==> config.mk <==
export PLATFORM = ihp-sg13g2
export DESIGN_NAME = pe_alu_xbar_flat
export DESIGN_NICKNAME = d
export VERILOG_FILES = /design/src/rtl/pe_alu_xbar_if.sv /design/src/rtl/pe_alu_xbar.sv /design/src/flat_wrapper.sv
export SDC_FILE = /design/constraint.sdc
export NUM_CORES = 1
export LEC_CHECK = 0
export BUFFER_PORTS_ARGS = -buffer_cell sg13g2_buf_2
export CORE_ASPECT_RATIO = 1.75
export CORE_MARGIN = 24
export CORE_UTILIZATION = 57
export CTS_CLUSTER_SIZE = 7
export DETAILED_ROUTE_END_ITERATION = 12
export GPL_ROUTABILITY_DRIVEN = 0
export GPL_TIMING_DRIVEN = 0
export PLACE_DENSITY = 0.77
export SLEW_MARGIN = 20
export SYNTH_ARGS = -nofsm -noshare
export SYNTH_HDL_FRONTEND = slang
export SYNTH_SLANG_ARGS = --single-unit
==> constraint.sdc <==
create_clock -name clk -period 2.4 [get_ports clk]
set_input_delay 0.12 -clock clk [delete_from_list [all_inputs] [get_ports clk]]
set_output_delay 0.12 -clock clk [all_outputs]
set_load 0.005 [all_outputs]
==> src/rtl/pe_alu_xbar_if.sv <==
// pe_alu_xbar_if: configuration scan chain and datapath ports of one CGRA processing-element tile
interface pe_alu_xbar_if #(
    parameter int SIZE = 32
);
    logic            cfg_en;
    logic            cfg_in;
    logic            cfg_out;
    logic [SIZE-1:0] in0;
    logic [SIZE-1:0] in1;
    logic [SIZE-1:0] in2;
    logic [SIZE-1:0] xbar_out2;
    logic [SIZE-1:0] xbar_out3;
    logic [SIZE-1:0] out0;

    modport master (
        output cfg_en, cfg_in, in0, in1, in2,
        input  cfg_out, xbar_out2, xbar_out3, out0
    );

    modport slave (
        input  cfg_en, cfg_in, in0, in1, in2,
        output cfg_out, xbar_out2, xbar_out3, out0
    );
endinterface

==> src/rtl/pe_alu_xbar.sv <==
// pe_alu_xbar: CGRA tile with serially configured 4x4 crossbar, registered ALU and 2x1 output switch.
// Define PE_MUL_EN to build the opcode-2 multiplier; without it opcode 2 returns zero.
module pe_alu_xbar #(
    parameter int SIZE = 32
) (
    input logic          clk,
    input logic          reset,
    pe_alu_xbar_if.slave bus
);
    localparam int SW = $clog2(SIZE);

    logic [12:0]     cfg_q, cfg_d;
    logic [SIZE-1:0] alu_q, alu_d;
    logic [SIZE-1:0] srcs [4];
    logic [SIZE-1:0] op_a, op_b, res;
    logic [3:0]      opcode;
    logic [SW-1:0]   shamt;

    assign srcs[0] = bus.in0;
    assign srcs[1] = bus.in1;
    assign srcs[2] = bus.in2;
    assign srcs[3] = alu_q;
    assign opcode  = cfg_q[12:9];
    assign op_a    = srcs[cfg_q[1:0]];
    assign op_b    = srcs[cfg_q[3:2]];
    assign shamt   = op_b[SW-1:0];

    assign bus.xbar_out2 = srcs[cfg_q[5:4]];
    assign bus.xbar_out3 = srcs[cfg_q[7:6]];
    assign bus.out0      = cfg_q[8] ? bus.in2 : alu_q;
    assign bus.cfg_out   = cfg_q[12];

    // ALU result for the current opcode and crossbar-selected operands
    always_comb begin
        res = '0;
        case (opcode)
            4'd0:  res = op_a + op_b;
            4'd1:  res = op_a - op_b;
`ifdef PE_MUL_EN
            4'd2:  res = op_a * op_b;
`else
            4'd2:  res = '0;
`endif
            4'd3:  res = op_a & op_b;
            4'd4:  res = op_a | op_b;
            4'd5:  res = op_a ^ op_b;
            4'd6:  res = op_a << shamt;
            4'd7:  res = op_a >> shamt;
            4'd8:  res = $signed(op_a) >>> shamt;
            4'd9:  res = {{(SIZE-1){1'b0}}, op_a == op_b};
            4'd10: res = {{(SIZE-1){1'b0}}, $signed(op_a) < $signed(op_b)};
            4'd11: res = {{(SIZE-1){1'b0}}, op_a < op_b};
            4'd12: res = op_a;
            4'd13: res = op_b;
            4'd14: res = ($signed(op_a) < $signed(op_b)) ? op_a : op_b;
            default: res = '0;
        endcase
    end

    // shift configuration while loading; the ALU register freezes during a load
    always_comb begin
        cfg_d = bus.cfg_en ? {cfg_q[11:0], bus.cfg_in} : cfg_q;
        alu_d = bus.cfg_en ? alu_q : res;
    end

    // state registers; reset discards any partial configuration
    always_ff @(posedge clk or negedge reset) begin
        if (!reset) begin
            cfg_q <= '0;
            alu_q <= '0;
        end else begin
            cfg_q <= cfg_d;
            alu_q <= alu_d;
        end
    end
endmodule

==> src/flat_wrapper.sv <==
// flat-port wrapper written by rule: the top's interface ports become plain ports
module pe_alu_xbar_flat 
#(
    parameter int SIZE = 32
)
  (clk, reset, bus_cfg_en, bus_cfg_in, bus_in0, bus_in1, bus_in2, bus_cfg_out, bus_xbar_out2, bus_xbar_out3, bus_out0);
  pe_alu_xbar_if #(.SIZE(SIZE)) bus_i ();
  input logic clk;
  input logic reset;
  input wire logic [$bits(bus_i.cfg_en)-1:0] bus_cfg_en;
  input wire logic [$bits(bus_i.cfg_in)-1:0] bus_cfg_in;
  input wire logic [$bits(bus_i.in0)-1:0] bus_in0;
  input wire logic [$bits(bus_i.in1)-1:0] bus_in1;
  input wire logic [$bits(bus_i.in2)-1:0] bus_in2;
  output wire logic [$bits(bus_i.cfg_out)-1:0] bus_cfg_out;
  output wire logic [$bits(bus_i.xbar_out2)-1:0] bus_xbar_out2;
  output wire logic [$bits(bus_i.xbar_out3)-1:0] bus_xbar_out3;
  output wire logic [$bits(bus_i.out0)-1:0] bus_out0;
  assign bus_i.cfg_en = bus_cfg_en;
  assign bus_i.cfg_in = bus_cfg_in;
  assign bus_i.in0 = bus_in0;
  assign bus_i.in1 = bus_in1;
  assign bus_i.in2 = bus_in2;
  assign bus_cfg_out = bus_i.cfg_out;
  assign bus_xbar_out2 = bus_i.xbar_out2;
  assign bus_xbar_out3 = bus_i.xbar_out3;
  assign bus_out0 = bus_i.out0;
  pe_alu_xbar #(.SIZE(SIZE)) u_core (.clk(clk), .reset(reset), .bus(bus_i));
endmodule
After elaboration in Yosys (flattened, before gate mapping)
Index checks and enable logic that the tools add are counted.

Mux-type cells: 15. Bitwise gates (word level): 7. Add/sub/neg operators: 2. Reductions and logical operators: 1. Equal/unequal tests: 14. Shift-type cells: 3. $lt $le $gt $ge: 6. Div/mod/pow operators: 0. $mul: 0.

Operators with widths (number): case mux 32 bit (14 select lines) (1); two-way mux 32 bit (10); binary-select mux 32 bit (select 2 bit) (4); < comparator 32 bit (2); adder 32 bit (1); AND 32 bit (1); == test 32 bit (1); bitwise OR 32 bit (1); left shift 32 x 5 -> 32 bit (1); right shift 32 x 5 -> 32 bit (1); >>> shifter 32 x 5 -> 32 bit (1); subtractor 32 bit (1); bitwise XOR 32 bit (1); == test 4 bit (second input constant) (7); == test 4 x 3 -> 1 bit (second input constant) (4); >= comparator 3 bit (second input constant) (4); inverter 2 -> 3 bit (4); == test 4 x 1 -> 1 bit (second input constant) (1); == test 4 x 2 -> 1 bit (second input constant) (1); logical NOT 4 bit (1).

Input port bits: 100. Latch bits: 0. Word-level logic and storage cells: 50. Memories: 0. Output and inout bits: 97. Bits in read-only memories: 0. RAM bits: 0. Flip-flop bits (word level): 45.

Longest topological paths before layout
Gate-level depths: netlist of the first run.

Word-level depth: 7. Gate-level depth with buffers: 20. Gate-level depth less buffers: 12.

Worst setup path before layout of the first run
Ideal clock, no wire load.

Kind: reg-to-reg. Start: register u_core.cfg_q[0]. End: register u_core.alu_q[27]. Data arrival time: 2.238 ns. Library setup time: 0.126 ns. Cell stages (with the launch flop): 20. Path buffers: 8. Slack: 0.035 ns. Period minus slack after synthesis: 2.365 ns. Data required time: 2.274 ns. Cells stage by stage: dfrbpq_1 > buf_8 > buf_8 > buf_8 > mux4_1 > buf_2 > a221oi_1 > nor4_1 > or4_1 > buf_4 > o21ai_1 > nand4_1 > buf_2 > nand4_1 > nand3_1 > buf_4 > buf_8 > mux2_1 > a221oi_1 > a21oi_1.

Cells in the longest elaborated chain, start to end: 7. Elaborated cells between the ends (all ways): 15. Those cells by class: add/sub: 2; order compare: 1; shift: 3; mux: 5; bitwise: 4.

RTL lines: start, declared (RTL line pe_alu_xbar.sv:12) `logic [12:0] cfg_q, cfg_d;`; start signal, assigned (RTL line pe_alu_xbar.sv:72) `cfg_q <= cfg_d;`; inverter 2 -> 3 bit (not written as such) (*) (RTL line pe_alu_xbar.sv:24) `assign op_a = srcs[cfg_q[1:0]];`; binary-select mux 32 bit (select 2 bit) (*) (RTL line pe_alu_xbar.sv:24); two-way mux 32 bit (not written as such) (*) (2 in a row) (RTL line pe_alu_xbar.sv:24); < comparator 32 bit (RTL line pe_alu_xbar.sv:55) `4'd14: res = ($signed(op_a) < $signed(op_b)) ? op_a : op_b;`; two-way mux 32 bit (RTL line pe_alu_xbar.sv:55); case mux 32 bit (14 select lines) (*) (RTL line pe_alu_xbar.sv:36) `case (opcode)`; end signal, assigned (RTL line pe_alu_xbar.sv:73) `alu_q <= alu_d;`; end, declared (RTL line pe_alu_xbar.sv:13) `logic [SIZE-1:0] alu_q, alu_d;`.

Every way passes the cells marked *; elsewhere a longest branch is shown, timed or not. The select of a mux whose other input is x is not followed. A chain may end at the register's enable or synchronous reset.

Worst setup path after layout of the first run
Start: register u_core.cfg_q[2]. End: register u_core.alu_q[5].

Cells in the longest elaborated chain, start to end: 7. Elaborated cells between the ends (all ways): 15. Those cells by class: add/sub: 2; order compare: 1; shift: 3; mux: 5; bitwise: 4.

RTL lines: inverter 2 -> 3 bit (not written as such) (*) (RTL line pe_alu_xbar.sv:25) `assign op_b = srcs[cfg_q[3:2]];`; binary-select mux 32 bit (select 2 bit) (*) (RTL line pe_alu_xbar.sv:25); two-way mux 32 bit (not written as such) (*) (2 in a row) (RTL line pe_alu_xbar.sv:25); < comparator 32 bit (RTL line pe_alu_xbar.sv:55); two-way mux 32 bit (RTL line pe_alu_xbar.sv:55); case mux 32 bit (14 select lines) (*) (RTL line pe_alu_xbar.sv:36).

Marked as above.

==> metrics.txt, run 1 <==
Inserted Clock Buffers=9; maximum single-stage delay on the critical path=0.38 ns; CTS Root Cell=buf_16; Place WS=-2.51 ns; Worst-Skew Late Latency=0.17 ns; die width=210 um; worst-case headroom to the max-slew limit=75.9%; total inserted antenna cells=0; minimum setup slack among reg-to-reg paths=-0.78 ns; number of vias in the routed layout=20530; Worst Tran Pin Value=0.604 ns; PD cells=586 nW/um^2; proportion of layout cells with a drive suffix above 1=15.8%; global-route track usage on Metal4=13.2%; count of yosys warnings during synthesis=1; total global routing overflow=0; clk_skew=0.00763 ns; CP Cell Sequence=buf_16 > buf_16 > buf_16 > buf_16 > buf_8 > mux4_1 > buf_8 > and2_1 > and2_1 > a221oi_1 > o21ai_1 > o21ai_1 > buf_2 > nand4_1 > buf_2 > nand4_1 > nand3_1 > buf_8 > buf_16 > mux2_1 > a221oi_1 > a21oi_1; GRT Overall Usage=20.2%; busiest metal layer after global routing=Metal2; share of the yosys chip area belonging to registers=8.41%; CTS Hold Buffers Added=0; standard cell with the maximum stage delay on the critical path=a221oi_1; post-route worst setup slack=-0.777 ns; H-tree depth=3; max-slew violation count=0; number of unique standard cell types used by synthesis=36; cell taking the most area after synthesis=mux4_1; total area of multi-input combinational cells=20800 sq um; endpoint kind of the worst setup timing path=flop; Post-Synthesis Mean Instance Area=13.1 sq um; post-synthesis register bit count=45; register clock-pin slew on the reported worst setup and hold paths=0.03 ns; pins over their fanout limit=0; violations in the final reports=negative setup slack; wire length of the first global-routing pass=155000 um; Initial Utilization=57.9%; core area=45200 sq um; count of TritonRoute iterations in the first routing pass=6; number of sinks on the clock net=45; Via-to-Cell Ratio=8.21; cell mode on critical path=buf_16; maximum number of buffers from clock root to sink=2; Synth top area share=23.6%; worst hold-check path type=input port to flop; number of nets with antenna violations after routing=0; Total Routed Length=112000 um; Fmax achieved=315 MHz; cell area after technology mapping=26200 sq um; Register Area=2210 sq um; arrival time of data at the critical path endpoint=3.21 ns; area overhead of the layout relative to synthesis=22.2%; synthesized instance count=2001; Tapcells=0; Peak VDD IR=10.9 mV; final hold violations=0; aggregate negative setup slack=-22.12 ns; number of cell rows=74; maximum fanout encountered on the critical timing path=8; IO Port Bufs=157; Leak Pwr=1080 nW; top cell family by delay on the critical path=buffers and inverters; TritonCTS clock tree=done; vertical extent of the die=332 um; maximum number of pins on one net before global-route repair=9; clock period minus final worst setup slack=3.18 ns; Die Outline Area=69700 sq um; number of global-route vias before repair=18633; top post-synthesis cells by area=mux4_1 24%, mux2_1 9.6%, dfrbpq_1 8.4%; Routed wire per std cell=44.9 um; required time at the endpoint of the critical path=2.44 ns; buffering stage count on the worst path with inverters included=10; routing usage on Metal3=25.4%; number of design rule violations left after detail routing=0; RSZ-0062 raised after global routing=true; run status=complete, but fails checks; CP startpoint kind=flop; total I/O pin count=197; max-capacitance violation count=0; DRT iter0 DRCs=3083; total nets after synthesis=2101; final count of negative-setup-slack endpoints=32; Critical Setup Path Class=flop to flop; Nets=2600; fillcell total=2138; total half-perimeter wirelength after legalization and detailed placement=89700 um; share of the clock period used by the worst path after layout=132%; antenna violations before repair=0; Metal2 demand-to-capacity share in global routing=46.1%
[cell families after synthesis]
logic type	share of synthesized area [%]
AND/OR/NAND/NOR	21.3
XOR/XNOR	3.82
AO/OA/AOI/OAI	20.4
multiplexers	33.1
buffers and inverters	13.0
flip-flops	8.41
[layout make-up]
| cell class | instances | area share [%] |
|---|---|---|
| sequential | 45 | 6.90 |
| inverter | 64 | 1.09 |
| buffer | 334 | 9.87 |
| clock buffer | 9 | 1.28 |
| multi-input combinational | 1544 | 64.9 |
| clock inverter | 3 | 0.0510 |
| timing repair buffer | 502 | 15.9 |
[through the flow]
step                      total power [mW]  std cells  hold WS, ns  instance area, sq um  utilization [%]
after global placement                14.5       2158        0.311                 27600             61.1
final                                 18.8       2501        0.138                 32000             70.8
after global routing                  19.3       2501        0.120                 32000             70.8
after floorplan                       10.8       2001        0.217                 26200                -
after detailed placement              15.4       2343        0.317                 29000             64.0
after CTS                             17.4       2479        0.110                 31500             69.7
[cells in the mapped netlist]
cell and instances:
buf_16 2, a21oi_2 3, nand3b_1 3, and3_2 1
a21o_1 26, nor4_2 2, a22oi_1 43, buf_1 256
buf_2 59, mux4_1 162, nand2b_2 1, nand4_1 25
nor4_1 11, or2_1 17, mux2_1 138, nor2b_2 2
or3_1 5, inv_1 64, and4_1 5, a21oi_1 135
xor2_1 28, and2_1 53, buf_8 13, and3_1 5
or4_1 8, a221oi_1 83, nor2_1 127, xnor2_1 41
nand2b_1 70, nand3_1 36, o21ai_1 228, dfrbpq_1 45
nand2_1 207, buf_4 18, nor3_1 39, nor2b_1 40
[flip-flops by register name, indices dropped and copies added, names as in the netlist]
name,count
u_core.alu_q,32
u_core.cfg_q,13
[final timing paths]
check	startpoint	cells past startpoint	endpoint
min in group asynchronous	reset	2	u_core.cfg_q[11]
worst min-delay path	bus_cfg_in	2	u_core.cfg_q[0]
max in group asynchronous	reset	4	u_core.alu_q[10]
worst max-delay path	u_core.cfg_q[2]	22	u_core.alu_q[5]
worst max register to register	u_core.cfg_q[2]	22	u_core.alu_q[5]
worst min register to register	u_core.alu_q[5]	3	u_core.alu_q[5]
[timing repair]
action,in CTS,in global routing
setup endpoints to repair,34,32
pin swaps,68,47
setup buffers,136,41
resized for setup,185,48
[cells in the final DEF (no fill, tap or decap), types with 33 or more instances in the layout]
master	count
nor2_1	123
mux2_1	137
o21ai_1	228
buf_8	41
a21oi_1	126
buf_4	33
xnor2_1	41
a22oi_1	43
nor3_1	33
nand2_1	198
and2_1	53
nand2b_1	70
nor2b_1	39
buf_2	243
nand3_1	36
buf_1	497
mux4_1	162
a221oi_1	83
dfrbpq_1	43
inv_1	66
[layer usage]
metal	up-vias	routed length (um)
Metal5	-	855
Metal4	241	29600
Metal3	2465	40100
Metal2	9415	41600
Metal1	8409	-
[report_power, final]
part	internal [mW]	switching, mW
sequential	1.49	0.0641
combinational	7.21	9.16
clock	0.549	0.277
total	9.25	9.50
Note: power is estimated with default switching activity, not from simulation.
==> inputs of run 2 (changes only) <==
- PLACE_DENSITY: 0.77 -> 0.83
==> run 2 against run 1 <==
Net effect:
- the run ends with design-rule violations, negative setup slack unresolved
- worst hold slack better by 0.036 ns
- global-route usage is 0.79 points higher
- final area is 1.5% higher
- sequential power is 3% higher
- die area stayed put
- clock skew is 0.015 ns higher
- power is 5.9% higher
- count of clock-buffer cells in the layout stayed put
==> metrics.txt, run 2 (synthesized netlist as in run 1, its figures left out) <==
arrival time of data at the critical path endpoint=3.50 ns (+0.29 ns); Hold Path Cell Cnt=2 (unchanged); Inserted Clock Buffers=9 (unchanged); worst-case headroom to the max-slew limit=78.2% (+2.3 points); total I/O pin count=197 (unchanged); RSZ-0062 raised after global routing=true; register clock-pin slew on the reported worst setup and hold paths=0.02 ns (about the same); origin of the worst setup path=u_core.cfg_q[0]; Worst-Skew Late Latency=0.20 ns (+0.03 ns); most common cell after layout, fill and taps aside=buf_1; R2R cell count=24 (+9.1%); number of cell rows=74 (unchanged); CTS Root Cell=buf_16; share of the clock period used by the worst path after layout=144% (+12 points); standard cell with the maximum stage delay on the critical path=mux4_1; post-route worst setup slack=-1.06 ns (-0.283 ns); minimum setup slack among reg-to-reg paths=-1.06 ns (-0.28 ns); Die Outline Area=69700 sq um (unchanged); wire length of the first global-routing pass=161000 um (+4.3%); antenna violations before repair=0 (unchanged); total inserted antenna cells=0 (unchanged); total global routing overflow=0 (unchanged); final core utilization=71.8% (+1.1 points); worst hold-check path type=input port to flop; number of nets with antenna violations after routing=0 (unchanged); GRT Overall Usage=21.0% (+0.79 points); CP Cell Sequence=buf_16 > buf_16 > buf_16 > buf_16 > mux4_1 > buf_8 > xor2_1 > buf_2 > nor4_2 > buf_2 > and2_1 > a21o_1 > o21ai_1 > buf_2 > nand4_1 > buf_2 > nand4_1 > nand3_1 > buf_8 > buf_16 > buf_16 > mux2_1 > a221oi_1 > a21oi_1; core area=45200 sq um (unchanged); number of design rule violations left after detail routing=34 (+34); area overhead of the layout relative to synthesis=24.1%; violations in the final reports=design-rule violations, negative setup slack; Initial Utilization=57.9% (unchanged); Peak VDD IR=12.8 mV (+18%); Regs by FF count=u_core.alu_q (32), u_core.cfg_q (13); run status=complete, but fails checks; maximum single-stage delay on the critical path=0.29 ns (-0.09 ns); Nets=2639 (+1.5%); Critical Setup Path Class=flop to flop; pins over their fanout limit=0 (unchanged); buffering stage count on the worst path with inverters included=12 (+2); Via-to-Cell Ratio=9.06 (+10%); top cell family by delay on the critical path=buffers and inverters; Fmax achieved=289 MHz (-8.2%); count of TritonRoute iterations in the first routing pass=13 (+7); hold_sp=bus_cfg_in; number of vias in the routed layout=23022 (+12%); max-capacitance violation count=0 (unchanged); Worst Tran Pin Value=0.547 ns (-0.0567 ns); DRT iter0 DRCs=4163 (+35%); maximum number of pins on one net before global-route repair=9 (unchanged); total half-perimeter wirelength after legalization and detailed placement=89600 um (-0.18%); cell mode on critical path=buf_16; PD cells=611 nW/um^2 (+4.3%); PnR Total Power=19.9 mW (+5.9%); required time at the endpoint of the critical path=2.44 ns (about the same); maximum fanout encountered on the critical timing path=8 (unchanged); die width=210 um (unchanged); number of global-route vias before repair=19039 (+2.2%); Total Routed Length=129000 um (+15%); vertical extent of the die=332 um (unchanged); H-tree depth=3 (unchanged); Leak Pwr=1110 nW (+3.5%); worst hold path endpoint=u_core.cfg_q[0]; clock period minus final worst setup slack=3.46 ns (+0.283 ns); Reg with most FFs=u_core.alu_q; maximum number of buffers from clock root to sink=2 (unchanged); IO Port Bufs=157 (unchanged); critical register-to-register path startpoint=u_core.cfg_q[0]; proportion of layout cells with a drive suffix above 1=16.5% (+0.74 points); clk_skew=0.0226 ns (+0.0150 ns); CP startpoint kind=flop; destination of the worst register-to-register timing path=u_core.alu_q[17]; TritonCTS clock tree=done; max FFs per register=32 (unchanged); Tapcells=0 (unchanged); number of sinks on the clock net=45 (unchanged); max-slew violation count=0 (unchanged); most frequent cells in the layout=526 x buf_1, 255 x buf_2, 228 x o21ai_1; final count of negative-setup-slack endpoints=32 (unchanged); final hold violations=0 (unchanged); endpoint kind of the worst setup timing path=flop; Routed wire per std cell=50.8 um (+13%)
run 2: changes by cell type in the layout (fill, tap and decap cells not counted), sizes merged:
cell,previous run,this run
buf,845,884
run 2: report_power, final:
part           internal (mW)  total (mW)  switching [mW]
combinational           7.40        17.4            10.0
clock                  0.547       0.831           0.283
sequential              1.49        1.59           0.103
total                   9.43        19.9            10.4
run 2: worst max path at each step:
stage / end / slack (ns) / cells past startpoint
2_1_floorplan: u_core.alu_q[27] / 0.04 / 19
3_5_place_dp: u_core.alu_q[27] / -2.46 / 24
4_1_cts: u_core.alu_q[5] / -0.61 / 24
3_3_place_gp: u_core.alu_q[5] / -0.71 / 19
5_1_grt: u_core.alu_q[18] / -1.07 / 24
6_report: u_core.alu_q[17] / -1.06 / 24
run 2: timing repair:
action                                 in CTS  in global routing
gates cloned                                0                  0
pin swaps                                  76                 57
endpoints found under the hold margin       0                  0
gates resized for setup                   204                 79
setup endpoints to repair                  34                 32
setup buffers                             142                 71
hold buffers                                0                  0
run 2: through the flow:
step                hold slack (ns)  setup TNS, ns  area (sq um)  std cells  worst slack, ns
finish                        0.173         -31.21         32500       2540            -1.06
global route                  0.169         -31.13         32500       2540            -1.07
detailed placement            0.317         -69.69         29000       2343            -2.46
CTS                           0.132         -16.88         31600       2487           -0.612
global placement              0.311         -17.51         27600       2158           -0.706
floorplan                     0.217              0         26200       2001           0.0354
run 2: routing by layer:
metal	global-route usage, %	wire length (um)	vias to the layer above
Metal5	0	2650	-
Metal4	15.8	40800	653
Metal3	25.1	41800	3448
Metal2	47.3	43900	10433
Metal1	-	-	8488
run 2: cell type report:
type / instances / area (sq um)
Clock inverter: 3 / 16.3
Timing Repair Buffer: 539 / 5470
Inverter: 64 / 354
Sequential cell: 45 / 2210
Fill cell: 1809 / 12700
Buffer: 336 / 3220
Multi-Input combinational cell: 1544 / 20800
Clock buffer: 9 / 408
==> inputs of run 3 (changes only) <==
- CORE_UTILIZATION: 57 -> 41
- PLACE_DENSITY: 0.83 -> 0.63
==> run 3 against run 2 <==
Net effect:
- the flow finishes with violations (negative setup slack)
- final cell count shrank 0.31%
- via count shrank 13%
- final area decreased by 0.60%
- combinational power is 6% lower
- register-to-register slack improved by 0.27 ns
- worst setup slack improved by 0.27 ns
- global-route usage fell by 4.8 points
- die area up 31%
- utilization fell by 20 points
- worst hold slack worse by 0.030 ns
- count of clock-buffer cells in the layout stayed put
- clock power is essentially flat
- largest power group unchanged
==> metrics.txt, run 3 (synthesized netlist as in run 1, its figures left out) <==
Metal4 Wirelength=28900 um (-29%); R2R cell count=22 (-8.3%); register clock-pin slew on the reported worst setup and hold paths=0.02 ns (about the same); core area=62800 sq um (+39%); Reg with most FFs=u_core.alu_q; Fin Hold WS=0.144 ns (-0.0297 ns); final hold violations=0 (unchanged); Die Outline Area=91400 sq um (+31%); Leak Pwr=2120 nW (+90%); RSZ-0062 raised after global routing=true; GRT Overall Usage=16.2% (-4.8 points); share of the clock period used by the worst path after layout=133% (-11 points); Tapcells=0 (unchanged); max-slew violation count=0 (unchanged); total half-perimeter wirelength after legalization and detailed placement=97100 um (+8.5%); PnR Total Power=18.8 mW (-5.3%); TritonCTS clock tree=done; Peak VDD IR=13.4 mV (+4.1%); run status=complete, but fails checks; total global routing overflow=0 (unchanged); max FFs per register=32 (unchanged); number of design rule violations left after detail routing=0 (-100%); final count of negative-setup-slack endpoints=32 (unchanged); Fmax achieved=314 MHz (+8.5%); CTS Root Cell=buf_16; number of vias in the routed layout=19995 (-13%); die width=239 um (+14%); vertical extent of the die=382 um (+15%); Via-to-Cell Ratio=7.90 (-13%); antenna violations before repair=0 (unchanged); total area of multi-input combinational cells=20800 sq um (about the same); number of sinks on the clock net=45 (unchanged); Place WS=-2.53 ns (-0.0703 ns); CTS Hold Buffers Added=0 (unchanged); number of global-route vias before repair=18442 (-3.1%); total inserted antenna cells=0 (unchanged); clk_skew=0.00476 ns (-0.0178 ns); endpoint kind of the worst setup timing path=flop; IO Port Bufs=157 (unchanged); Worst-Skew Late Latency=0.18 ns (-0.02 ns); most common cell after layout, fill and taps aside=buf_1; Non-Filler Instances=2532 (-0.31%); pins over their fanout limit=0 (unchanged); arrival time of data at the critical path endpoint=3.23 ns (-0.27 ns); clock period minus final worst setup slack=3.19 ns (-0.272 ns); total I/O pin count=197 (unchanged); proportion of layout cells with a drive suffix above 1=16.2% (-0.34 points); Critical Setup Path Class=flop to flop; Metal2 wire length=47100 um (+7.4%); maximum number of buffers from clock root to sink=2 (unchanged); most frequent cells in the layout=526 x buf_1, 243 x buf_2, 228 x o21ai_1; Inserted Clock Buffers=9 (unchanged); violations in the final reports=negative setup slack; max-capacitance violation count=0 (unchanged); worst-case headroom to the max-slew limit=74.5% (-3.7 points); area overhead of the layout relative to synthesis=23.3%; Worst Tran Pin Value=0.640 ns (+0.0931 ns); maximum fanout encountered on the critical timing path=8 (unchanged); post-route worst setup slack=-0.788 ns (+0.272 ns); fillcell total=3702 (+100%); count of TritonRoute iterations in the first routing pass=5 (-8); worst hold-check path type=input port to flop; final core utilization=51.4% (-20 points); DRT iter0 DRCs=2446 (-41%); PD cells=582 nW/um^2 (-4.7%); wire length of the first global-routing pass=161000 um (-0.25%); Initial Utilization=41.7% (-16 points); Hold Path Cell Cnt=2 (unchanged); required time at the endpoint of the critical path=2.44 ns (about the same); Routed wire per std cell=46.0 um (-9.5%); Nets=2631 (-0.30%); routed length on Metal3=39900 um (-4.6%); number of cell rows=87 (+18%); Register Area=2210 sq um (about the same); Regs by FF count=u_core.alu_q (32), u_core.cfg_q (13); CP startpoint kind=flop; H-tree depth=3 (unchanged); Total Routed Length=116000 um (-9.8%); number of nets with antenna violations after routing=0 (unchanged); number of cells in the design after placement=2342 (-0.043%); maximum number of pins on one net before global-route repair=9 (unchanged)
-- run 3: final timing paths --
path	from	end	slack, ns
min in group asynchronous	reset	u_core.alu_q[30]	0.22
max	u_core.cfg_q[0]	u_core.alu_q[27]	-0.79
max reg2reg	u_core.cfg_q[0]	u_core.alu_q[27]	-0.79
max in group asynchronous	reset	u_core.cfg_q[4]	1.27
min reg2reg	u_core.alu_q[17]	u_core.alu_q[17]	0.42
min	bus_cfg_in	u_core.cfg_q[0]	0.14
-- run 3: metal layers --
metal,track usage [%],vias up,share of wire (%)
Metal1,-,8473,-
Metal2,38.7,9312,40
Metal3,19.2,2054,34
Metal4,10.2,156,25
Metal5,0,-,0.50
-- run 3: per-stage QoR --
stage                     TNS, ns  cell area [sq um]
after CTS                  -18.38              31800
after global routing       -23.95              32300
after detailed placement   -72.15              29000
after floorplan                 0              26200
after global placement     -21.35              27600
final                      -21.77              32300
-- run 3: final cells by class --
cell class                      count  share of cell area, %
Multi-Input combinational cell   1544                   64.5
Clock inverter                      3                 0.0505
Timing Repair Buffer              533                   16.5
Clock buffer                        9                   1.26
Sequential cell                    45                   6.83
Buffer                            334                   9.84
Inverter                           64                   1.08
-- run 3: what timing repair did --
| item | in CTS | in global routing |
|---|---|---|
| gates resized for setup | 195 | 61 |
| pin swaps | 64 | 59 |
| endpoints found under the setup margin | 34 | 32 |
| cloned | 0 | 0 |
| setup buffers | 162 | 62 |
-- run 3: critical path, cell delays in order, from the launching register on --
cell and delay [ns]:
dfrbpq_1 0.19, buf_8 0.09, buf_16 0.07, buf_16 0.08, buf_16 0.07, buf_16 0.08
mux4_1 0.26, buf_1 0.09, a221oi_1 0.15, nor4_1 0.09, or4_1 0.24, buf_8 0.10
o21ai_1 0.17, buf_8 0.13, nand4_1 0.21, nand4_1 0.10, nand3_1 0.14, buf_8 0.13
buf_16 0.08, buf_16 0.08, mux2_1 0.13, a221oi_1 0.27, a21oi_1 0.09
-- run 3: where the power goes --
group	internal, mW	switching [mW]
combinational	7.24	9.20
sequential	1.49	0.0555
clock	0.549	0.280
total	9.27	9.53
